--- src/rtl/image_window_gen_if.sv ---
// Pixel-in / window-out stream bundle for the 3x3 window generator.
// slave is the generator's view; master is the producer/consumer side around it.
interface image_window_gen_if;
  logic [7:0]            pixel_in;
  logic                  pixel_sof;
  logic                  pixel_valid;
  logic                  pixel_ready;
  logic [0:2][0:2][7:0]  window_data;
  logic                  window_valid;
  logic                  window_ready;
  logic                  frame_done;

  modport master (
    output pixel_in,
    output pixel_sof,
    output pixel_valid,
    input  pixel_ready,
    input  window_data,
    input  window_valid,
    output window_ready,
    input  frame_done
  );

  modport slave (
    input  pixel_in,
    input  pixel_sof,
    input  pixel_valid,
    output pixel_ready,
    output window_data,
    output window_valid,
    input  window_ready,
    output frame_done
  );
endinterface

--- src/rtl/image_window_gen.sv ---
// Streaming 3x3 window generator: raster pixels in, one window per interior pixel out.
// Two line buffers hold the previous two rows; no border padding is produced.
module image_window_gen #(
  parameter int unsigned IMG_WIDTH  = 8,
  parameter int unsigned IMG_HEIGHT = 8
) (
  input logic               clk,
  input logic               rst_n,
  image_window_gen_if.slave stream_io
);

  localparam int unsigned ColW = $clog2(IMG_WIDTH);
  localparam int unsigned RowW = $clog2(IMG_HEIGHT);
  localparam logic [ColW-1:0] LastCol = ColW'(IMG_WIDTH - 1);
  localparam logic [RowW-1:0] LastRow = RowW'(IMG_HEIGHT - 1);

  logic [ColW-1:0] col_q, col_d, eff_col;
  logic [RowW-1:0] row_q, row_d, eff_row;

  logic [7:0] lb0_q [IMG_WIDTH];
  logic [7:0] lb1_q [IMG_WIDTH];
  logic [7:0] lb0_rd, lb1_rd;

  logic [0:2][0:2][7:0] win_q, win_d;
  logic                 win_valid_q, win_valid_d;
  logic                 frame_done_q, frame_done_d;

  logic pixel_ready;
  logic accept;
  logic last_col, last_row, interior;

  // A pending window blocks input unless it is being consumed on this edge.
  assign pixel_ready = !win_valid_q || stream_io.window_ready;
  assign accept      = stream_io.pixel_valid && pixel_ready;

  always_comb begin
    eff_col  = stream_io.pixel_sof ? '0 : col_q;
    eff_row  = stream_io.pixel_sof ? '0 : row_q;
    lb0_rd   = lb0_q[eff_col];
    lb1_rd   = lb1_q[eff_col];
    last_col = (eff_col == LastCol);
    last_row = (eff_row == LastRow);
    interior = (eff_row >= RowW'(2)) && (eff_col >= ColW'(2));
  end

  always_comb begin
    col_d        = col_q;
    row_d        = row_q;
    win_d        = win_q;
    win_valid_d  = win_valid_q;
    frame_done_d = 1'b0;

    if (accept) begin
      for (int r = 0; r < 3; r++) begin
        win_d[r][0] = win_q[r][1];
        win_d[r][1] = win_q[r][2];
      end
      win_d[0][2] = lb1_rd;
      win_d[1][2] = lb0_rd;
      win_d[2][2] = stream_io.pixel_in;

      if (last_col) begin
        col_d = '0;
        if (last_row) begin
          row_d        = '0;
          frame_done_d = 1'b1;
        end else begin
          row_d = eff_row + RowW'(1);
        end
      end else begin
        col_d = eff_col + ColW'(1);
        row_d = eff_row;
      end
    end

    // A new window replaces a consumed one on the same edge for full throughput.
    if (accept && interior) begin
      win_valid_d = 1'b1;
    end else if (stream_io.window_ready) begin
      win_valid_d = 1'b0;
    end
  end

  always_ff @(posedge clk or negedge rst_n) begin
    if (!rst_n) begin
      col_q        <= '0;
      row_q        <= '0;
      win_q        <= '0;
      win_valid_q  <= 1'b0;
      frame_done_q <= 1'b0;
    end else begin
      col_q        <= col_d;
      row_q        <= row_d;
      win_q        <= win_d;
      win_valid_q  <= win_valid_d;
      frame_done_q <= frame_done_d;
    end
  end

  // Line buffers are overwritten before they are read in a new frame, so no reset.
  always_ff @(posedge clk) begin
    if (accept) begin
      lb1_q[eff_col] <= lb0_rd;
      lb0_q[eff_col] <= stream_io.pixel_in;
    end
  end

  assign stream_io.pixel_ready  = pixel_ready;
  assign stream_io.window_data  = win_q;
  assign stream_io.window_valid = win_valid_q;
  assign stream_io.frame_done   = frame_done_q;

  stall_holds_window: assert property (@(posedge clk) disable iff (!rst_n)
    win_valid_q && !stream_io.window_ready |=> win_valid_q && $stable(win_q));

  frame_done_single: assert property (@(posedge clk) disable iff (!rst_n)
    frame_done_q |=> !frame_done_q);

endmodule
--- src/flat_wrapper.sv ---
// flat-port wrapper written by rule: the top's interface ports become plain ports
module image_window_gen_flat 
#(
  parameter int unsigned IMG_WIDTH  = 8,
  parameter int unsigned IMG_HEIGHT = 8
)
  (clk, rst_n, stream_io_pixel_in, stream_io_pixel_sof, stream_io_pixel_valid, stream_io_pixel_ready, stream_io_window_data, stream_io_window_valid, stream_io_window_ready, stream_io_frame_done);
  image_window_gen_if stream_io_i ();
  input logic clk;
  input logic rst_n;
  input wire logic [$bits(stream_io_i.pixel_in)-1:0] stream_io_pixel_in;
  input wire logic [$bits(stream_io_i.pixel_sof)-1:0] stream_io_pixel_sof;
  input wire logic [$bits(stream_io_i.pixel_valid)-1:0] stream_io_pixel_valid;
  output wire logic [$bits(stream_io_i.pixel_ready)-1:0] stream_io_pixel_ready;
  output wire logic [$bits(stream_io_i.window_data)-1:0] stream_io_window_data;
  output wire logic [$bits(stream_io_i.window_valid)-1:0] stream_io_window_valid;
  input wire logic [$bits(stream_io_i.window_ready)-1:0] stream_io_window_ready;
  output wire logic [$bits(stream_io_i.frame_done)-1:0] stream_io_frame_done;
  assign stream_io_i.pixel_in = stream_io_pixel_in;
  assign stream_io_i.pixel_sof = stream_io_pixel_sof;
  assign stream_io_i.pixel_valid = stream_io_pixel_valid;
  assign stream_io_pixel_ready = stream_io_i.pixel_ready;
  assign stream_io_window_data = stream_io_i.window_data;
  assign stream_io_window_valid = stream_io_i.window_valid;
  assign stream_io_i.window_ready = stream_io_window_ready;
  assign stream_io_frame_done = stream_io_i.frame_done;
  image_window_gen #(.IMG_WIDTH(IMG_WIDTH), .IMG_HEIGHT(IMG_HEIGHT)) u_core (.clk(clk), .rst_n(rst_n), .stream_io(stream_io_i));
endmodule
--- config.mk ---
export PLATFORM = ihp-sg13g2
export DESIGN_NAME = image_window_gen_flat
export DESIGN_NICKNAME = d
export VERILOG_FILES = /design/src/rtl/image_window_gen_if.sv /design/src/rtl/image_window_gen.sv /design/src/flat_wrapper.sv
export SDC_FILE = /design/constraint.sdc
export NUM_CORES = 1
export LEC_CHECK = 0
export BUFFER_PORTS_ARGS = -buffer_cell sg13g2_buf_2
export CAP_MARGIN = 20
export CORE_ASPECT_RATIO = 1.75
export CORE_MARGIN = 35
export CORE_UTILIZATION = 25
export CTS_CLUSTER_SIZE = 8
export DETAILED_ROUTE_END_ITERATION = 7
export GPL_TIMING_DRIVEN = 0
export SKIP_CTS_REPAIR_TIMING = 1
export SYNTH_ARGS = -nofsm -noshare
export SYNTH_HDL_FRONTEND = slang
export SYNTH_SLANG_ARGS = --single-unit
export TNS_END_PERCENT = 100
--- constraint.sdc ---
create_clock -name clk -period 1.12 [get_ports clk]
set_input_delay 0.112 -clock clk [delete_from_list [all_inputs] [get_ports clk]]
set_output_delay 0.112 -clock clk [all_outputs]
set_load 0.05 [all_outputs]
==> reports/results.tsv, run 1 <==
metric	value	unit
drv_fanout	0	
violations	setup timing	
fin_hold_ws	0.0734	ns
setup_ws	-0.355	ns
final_cells	1134	
wl_metal3	13.9	mm
io_pins	88	
place_area	19200	µm²
synthCells	748	
cts_inserted_buffers	31	
cp-end-kind	register	
cts.sink_count	208	
drt_iter0_drc	682	
avgRoutedWirePerCell	37.3	µm
cp_cell_sequence	buf_8, nand2b_1, buf_8, buf_16, buf_1, nor4_2, buf_2, buf_1, buf_2, buf_4, nor2_1, a21oi_1	
post-route-period-util	132	%
grt_first_pass_wirelength	57.0	mm
crit_required	1.24	ns
die_area	110000	µm²
wl_metal2	24.3	mm
wl	42.3	mm
total_power	0.0273	W
hold_class	in -> reg	
layout_common_cells	204 x dfrbpq_1, 172 x mux2_1, 128 x tiehi, 102 x buf_2, 84 x buf_1	
finalClockSkew	0.00912	ns
arrival	1.60	ns
setup_viol	148	
worst_setup_path_start_kind	register	
grt_pass1_vias	6793	
cts_root_buf	buf_16	
clkTransAtPathRegs	0.03	ns
syn_area	16800	µm²
insertion_delay	0.25	ns
crit_path_max_fanout	8	
synth-seq-area-share	60.6	%
initial_core_util	25.3	%
die_x	266	µm
cts_tree	built	
nets	1147	
status	finished with violations	
dp_cells	1028	
p_per_area	1170	nW/µm²
wl_metal4	4.14	mm
syn_to_final_growth	38.8	%
leakage	2930	nW
maxCapViolCount	0	
drc	0	
h-tree-depth	2	
crit_slowest_cell	dfrbpq_2	
path_class	reg -> reg	
layout-drive-gt1-share	26.8	%
cp_slowest_stage_delay	0.19	ns
grt_max_degree	9	
fin_crit	1.47	ns
fin_area	23400	µm²
ys_ff_latch	208	
placement_rows	90	
die_h	413	µm
numPortBuffers	78	
rsz0062_at_grt	true	
nWellTaps	0	
vdd_drop_max	0.0207	V
final_max_slew_viol_count	0	
ys.flop_type	dfrbpq_1	
ys_warn_count	1	
cts.path.max_buffers	3	
gr-total-overflow	0	
coreArea	66600	µm²
tightest_slew	0.255	ns
relSlewSlack	89.8	%
layout_commonest_cell	dfrbpq_1	
dp_hpwl	32.0	mm
antenna_found_initial	0	
routed_via_density	6.45	
diodes	0	
avgSynthCellArea	22.5	µm²
final_antenna_net_count	0	
dr.pass1.iters	5	
vias	7312	
fmax	678	MHz
ys_types	35	
hold_violations	0	
gr-usage-all-layers	4.69	%
routabilityCongestion	0.504	
-- through the flow --
stage | util (%) | setup WS, ns | setup TNS (ns)
2_1_floorplan | - | -0.0909 | -4.12
3_3_place_gp | 28.0 | -0.393 | -45.33
3_5_place_dp | 28.8 | -1.23 | -138.57
4_1_cts | 31.0 | -1.23 | -139.02
5_1_grt | 35.1 | -0.448 | -43.14
6_report | 35.1 | -0.355 | -32.90
-- registers in the layout (all words and copies together) (netlist names) --
name	cells
u_core.stream_io.window_data	72
u_core.lb0_q	64
u_core.lb1_q	64
u_core.col_q	3
u_core.row_q	3
u_core.stream_io.frame_done	1
u_core.stream_io.window_valid	1
-- cells in the mapped netlist, types with 4 or more instances --
cell type	instances	area (µm²)
or2_1	4	36.3
nor2_1	35	254
o21ai_1	53	481
nand2b_1	17	154
inv_1	10	54.4
and3_1	7	88.9
buf_8	6	142
nand3_1	7	63.5
a21oi_1	40	363
a221oi_1	7	102
buf_1	21	152
mux2_1	172	3120
dfrbpq_1	208	10200
nor2_2	4	43.5
a22oi_1	30	325
buf_2	27	245
buf_4	14	203
nand2_1	57	414
-- power breakdown --
group | total (W) | internal, W | switching (W)
clock network | 0.00654 | 0.00428 | 0.00225
logic | 0.00656 | 0.00309 | 0.00346
registers | 0.0143 | 0.0133 | 0.000910
total | 0.0273 | 0.0207 | 0.00662
-- final cells by class --
class	instances	area, µm²
clock buffers	33	1500
flip-flops and latches	208	10200
fillers	4007	43300
inverters	11	65.3
tie cells	128	929
plain buffers	63	1270
multi-input cells	459	5980
repair buffers	232	3420
-- kinds of logic after synthesis --
| family | after synthesis | synth area share, % |
|---|---|---|
| compound gates | 132 | 7.71 |
| xor+xnor | 1 | 0.0863 |
| buf+inv | 80 | 5.05 |
| flops | 208 | 60.6 |
| mux | 172 | 18.6 |
| other cells | 1 | 0.0431 |
| simple gates | 154 | 7.99 |
-- worst max-delay path: cells and delay by family, from the launching register on --
family / cells / cell delay, ns
flip-flops: 1 / 0.19
AND/OR/NAND/NOR: 3 / 0.26
buffers and inverters: 8 / 0.85
AO/OA/AOI/OAI: 1 / 0.06
-- path summary, 6_finish.rpt --
path | to | from | cells after the start | slack (ns)
max in group asynchronous | u_core.stream_io.window_data[61]$_DFFE_PN0P_ | rst_n | 5 | 0.24
min in group asynchronous | u_core.stream_io.window_data[51]$_DFFE_PN0P_ | rst_n | 2 | 0.30
hold reg to reg | u_core.lb1_q[3][4]$_DFFE_PP_ | u_core.lb1_q[3][4]$_DFFE_PP_ | 2 | 0.28
hold / removal | u_core.stream_io.window_valid$_DFFE_PN0P_ | stream_io_pixel_valid | 3 | 0.07
setup reg to reg | u_core.lb1_q[5][6]$_DFFE_PP_ | u_core.col_q[2]$_DFFE_PN0P_ | 12 | -0.35
setup / recovery | u_core.lb1_q[5][6]$_DFFE_PP_ | u_core.col_q[2]$_DFFE_PN0P_ | 12 | -0.35
-- metal layers --
metal	global-route usage [%]	vias up	share of wire [%]
Metal2	13.5	3480	57
Metal3	5.53	367	33
Metal1	-	3465	-
Metal5	0	-	0
Metal4	0.557	0	9.8
Note: power is estimated with default switching activity, not from simulation.
==> run 2, diff against run 1 <==
Settings changed: SKIP_LAST_GASP set to 1.
==> reports/results.tsv, run 2 (synthesis gave the netlist of run 1 again) <==
metric	value	unit
syn_to_final_growth	38.2	%
gr-total-overflow	0	
layout_common_cells	204 x dfrbpq_1, 172 x mux2_1, 128 x tiehi, 102 x buf_2, 86 x buf_1	
largest_reg_flops	72	
r2r_slack	-0.35	ns
placement_rows	90	
nets	1147	
post-route-period-util	131	%
cts_root_buf	buf_16	
insertion_delay	0.25	ns
reg2regPathDepth	12	
diodes	0	
grt_pass1_vias	6793	
numPortBuffers	78	
layout-drive-gt1-share	26.5	%
io_pins	88	
drt_iter0_drc	589	
die_area	110000	µm²
drv_fanout	0	
setup_ws	-0.347	ns
final_antenna_net_count	0	
arrival	1.59	ns
hold_class	in -> reg	
switching_share	24.2	%
routed_via_density	6.45	
p_comb_share	23.9	%
fin_hold_ws	0.0719	ns
avgRoutedWirePerCell	37.2	µm
pwr-share-seq	52.2	%
hold_violations	0	
initial_core_util	25.3	%
intPower	0.0207	W
die_h	413	µm
layout_commonest_cell	dfrbpq_1	
clkTransAtPathRegs	0.03	ns
wl	42.2	mm
antenna_found_initial	0	
status	finished with violations	
cts_tree	built	
dr.pass1.iters	5	
grt_max_degree	9	
wl_metal3	13.8	mm
wl_metal4	4.06	mm
r2r-end	u_core.lb1_q[5][6]$_DFFE_PP_	
gr-usage-all-layers	4.69	%
dp_hpwl	32.0	mm
rsz0062_at_grt	true	
fmax	682	MHz
drc	0	
vias	7310	
crit_path_max_fanout	8	
nWellTaps	0	
die_x	266	µm
hold_end	u_core.stream_io.window_valid$_DFFE_PN0P_	
maxCapViolCount	0	
min_from	stream_io_pixel_valid	
path_class	reg -> reg	
setup-tns-final	-32.43	ns
finalClockSkew	0.00770	ns
p_per_area	1180	nW/µm²
setup_viol	147	
relSlewSlack	89.6	%
routabilityCongestion	0.504	
pwr-share-clk	23.9	%
vdd_drop_max	0.0238	V
tightest_slew	0.260	ns
cts.sink_count	208	
cts.path.max_buffers	3	
cp-end-kind	register	
final_max_slew_viol_count	0	
grt_first_pass_wirelength	57.0	mm
hold_depth	3	
num-fill-cells	4035	
crit_required	1.24	ns
switchingPower	0.00662	W
worst_setup_path_start_kind	register	
coreArea	66600	µm²
cts_inserted_buffers	31	
leakage	2930	nW
worstReg2RegStart	u_core.col_q[2]$_DFFE_PN0P_	
violations	setup timing	
wl_metal2	24.3	mm
fin_crit	1.47	ns
h-tree-depth	2	
run 2: changes by cell type in the layout (fill, tap and decap cells not counted):
cell / before / now
buf_16: 70 / 67
buf_8: 47 / 48
nor2_1: 30 / 31
nor2_2: 9 / 8
nand2_1: 52 / 53
nand2_2: 6 / 5
buf_1: 84 / 86
run 2: layout make-up:
| cell class | count | area (µm²) | area share (%) |
|---|---|---|---|
| tie | 128 | 929 | 4.00 |
| clock buffer | 33 | 1500 | 6.44 |
| sequential | 208 | 10200 | 43.9 |
| timing repair buffer | 232 | 3350 | 14.4 |
| multi-input combinational | 459 | 5970 | 25.7 |
| buffer | 63 | 1240 | 5.33 |
| inverter | 11 | 65.3 | 0.281 |
run 2: per-layer routing:
metal	vias up	global-route usage, %	part of all wire (%)
Metal5	-	0	0.097
Metal2	3478	13.5	58
Metal3	360	5.53	33
Metal4	9	0.557	9.6
Metal1	3463	-	-
run 2: worst max-delay path, cell delays in order, from the launching register on:
cell and delay, ns:
dfrbpq_2 0.19, buf_8 0.08, nand2b_1 0.09, buf_8 0.10, buf_16 0.07, buf_1 0.14
nor4_2 0.12, buf_2 0.13, buf_1 0.08, buf_2 0.10, buf_4 0.12, nor2_1 0.04
a21oi_1 0.06
run 2: how the worst max path moves through the flow:
| stage | from | endpoint | slack, ns | cells past startpoint |
|---|---|---|---|---|
| after global routing | u_core.col_q[2]$_DFFE_PN0P_ | u_core.lb1_q[5][6]$_DFFE_PP_ | -0.45 | 12 |
| final | u_core.col_q[2]$_DFFE_PN0P_ | u_core.lb1_q[5][6]$_DFFE_PP_ | -0.35 | 12 |
| after floorplan | u_core.stream_io.window_valid$_DFFE_PN0P_ | u_core.lb0_q[2][3]$_DFFE_PP_ | -0.09 | 7 |
| after global placement | u_core.col_q[0]$_DFFE_PN0P_ | u_core.stream_io.window_data[53]$_DFFE_PN0P_ | -0.39 | 7 |
| after CTS | u_core.col_q[2]$_DFFE_PN0P_ | u_core.lb1_q[7][3]$_DFFE_PP_ | -1.23 | 13 |
| after detailed placement | u_core.col_q[2]$_DFFE_PN0P_ | u_core.lb1_q[7][3]$_DFFE_PP_ | -1.23 | 13 |
run 2: power groups by stage:
stage                     clock [W]  sequential (W)  combinational (W)
after global routing        0.00681          0.0145            0.00694
after CTS                   0.00654          0.0142            0.00542
after detailed placement          0          0.0143            0.00539
after global placement            0          0.0142            0.00513
final                       0.00653          0.0143            0.00654
after floorplan                   0          0.0153            0.00250
run 2: through the flow:
stage               util, %  std cells  total power [W]  setup slack [ns]  instance area, µm²
floorplan                 -        875           0.0178           -0.0909               17900
global placement       28.0        953           0.0194            -0.393               18600
detailed placement     28.8       1028           0.0197             -1.23               19200
CTS                    31.0       1061           0.0262             -1.23               20700
global route           34.9       1134           0.0282            -0.453               23200
finish                 34.9       1134           0.0273            -0.347               23200
==> run 3, diff against run 2 <==
Clock period 1.12 ns to 1.88 ns, I/O delays scaled along.
==> reports/results.tsv, run 3 (synthesis gave the netlist of run 1 again) <==
metric	value	unit
layout-drive-gt1-share	18.6	%
rsz0062_at_grt	false	
maxCapViolCount	0	
cp_cell_sequence	nand2b_2, and2_1, buf_4, buf_1, nand3_1, buf_2, buf_2, buf_1, mux2_1	
cts.sink_count	208	
wl_metal2	23.4	mm
grt_max_degree	9	
hold_class	in -> reg	
cts.path.max_buffers	3	
final_max_slew_viol_count	0	
tightest_slew	0.318	ns
hold_violations	0	
wl_metal4	2.89	mm
die_area	110000	µm²
vdd_drop_max	0.0125	V
coreArea	66600	µm²
setup_viol	0	
fmax	554	MHz
grt_pass1_vias	6727	
cp_slowest_stage_delay	0.28	ns
routed_via_density	6.41	
crit_slowest_cell	buf_1	
gr-total-overflow	0	
final_antenna_net_count	0	
gr-usage-all-layers	4.62	%
crit_path_max_fanout	8	
die_x	266	µm
cp_num_buf_inv	5	
initial_core_util	25.3	%
dp_hpwl	31.9	mm
antenna_found_initial	0	
arrival	1.93	ns
vias	6919	
die_h	413	µm
cp-end-kind	register	
cp_top_family	buffers and inverters	
clkTransAtPathRegs	0.02	ns
setup-tns-final	0	ns
place_area	19000	µm²
wl_metal3	13.2	mm
status	finished, final reports clean	
layout_commonest_cell	dfrbpq_1	
avgRoutedWirePerCell	36.6	µm
drc	0	
relSlewSlack	87.3	%
fin_hold_ws	0.146	ns
post-route-period-util	96.0	%
largest_reg_flops	72	
finalClockSkew	0.00721	ns
dr.pass1.iters	5	
wl	39.5	mm
diodes	0	
fin_area	20700	µm²
nWellTaps	0	
drt_iter0_drc	508	
p_per_area	751	nW/µm²
fin_crit	1.81	ns
io_pins	88	
drv_fanout	0	
numPortBuffers	78	
cts_tree	built	
worst_setup_path_start_kind	register	
crit_required	2.01	ns
h-tree-depth	2	
nets	1092	
cts_root_buf	buf_16	
grt_first_pass_wirelength	56.2	mm
path_class	reg -> reg	
cts_inserted_buffers	31	
layout_common_cells	208 x dfrbpq_1, 172 x mux2_1, 130 x buf_2, 128 x tiehi, 86 x buf_1	
insertion_delay	0.25	ns
leakage	3000	nW
routabilityCongestion	0.504	
placement_rows	90	
syn_to_final_growth	23.0	%
==> run 3: changes by cell type in the layout (fill, tap and decap cells not counted), moves of 4 or more <==
cell,change
a21oi_1,+25
a21oi_2,-25
buf_16,-33
buf_2,+28
buf_4,-9
buf_8,-41
dfrbpq_1,+4
dfrbpq_2,-4
nand2_1,+4
nand2_2,-4
nor2_1,+4
nor2_2,-4
==> run 3: path summary, 6_finish.rpt <==
| check | cells past startpoint | start | slack [ns] | endpoint |
|---|---|---|---|---|
| setup / recovery | 9 | u_core.stream_io.window_valid$_DFFE_PN0P_ | 0.07 | u_core.lb0_q[2][4]$_DFFE_PP_ |
| hold / removal | 3 | stream_io_pixel_valid | 0.15 | u_core.stream_io.window_valid$_DFFE_PN0P_ |
| setup reg to reg | 9 | u_core.stream_io.window_valid$_DFFE_PN0P_ | 0.07 | u_core.lb0_q[2][4]$_DFFE_PP_ |
| hold reg to reg | 2 | u_core.lb1_q[3][3]$_DFFE_PP_ | 0.28 | u_core.lb1_q[3][3]$_DFFE_PP_ |
| max in group asynchronous | 5 | rst_n | 0.74 | u_core.stream_io.window_data[15]$_DFFE_PN0P_ |
| min in group asynchronous | 3 | rst_n | 0.49 | u_core.stream_io.window_data[9]$_DFFE_PN0P_ |
==> run 3: final cells by class <==
cell class / instances / area [µm²]
fill: 4306 / 45900
sequential: 208 / 10200
multi-input combinational: 459 / 5780
clock buffer: 33 / 1500
timing repair buffer: 171 / 1450
tie: 128 / 929
buffer: 69 / 797
inverter: 11 / 61.7
==> run 3: routing by layer <==
layer,share of wire [%],up-vias,global-route usage (%)
Metal1,-,3334,-
Metal5,0.091,-,0
Metal2,59,3319,13.4
Metal4,7.3,7,0.434
Metal3,33,259,5.41
==> run 3: tightest hold or removal path: cells and delay by family <==
family,cells,cell delay (ns)
AO/OA/AOI/OAI,2,0.09
buffers and inverters,1,0.07
==> run 3: metrics by stage <==
step / utilization, % / instances / power, W / worst slack, ns
detailed placement: 28.5 / 1028 / 0.0117 / -0.425
global placement: 27.7 / 953 / 0.0115 / 0.314
CTS: 30.8 / 1061 / 0.0156 / -0.451
global route: 31.1 / 1079 / 0.0161 / 0.00563
finish: 31.1 / 1079 / 0.0155 / 0.0748
floorplan: - / 875 / 0.0106 / 0.493
==> run 3: report_power, final <==
part | switching (W) | internal [W] | total [W]
clock network | 0.00130 | 0.00255 | 0.00386
logic | 0.00189 | 0.00132 | 0.00321
registers | 0.000527 | 0.00795 | 0.00848
total | 0.00372 | 0.0118 | 0.0155
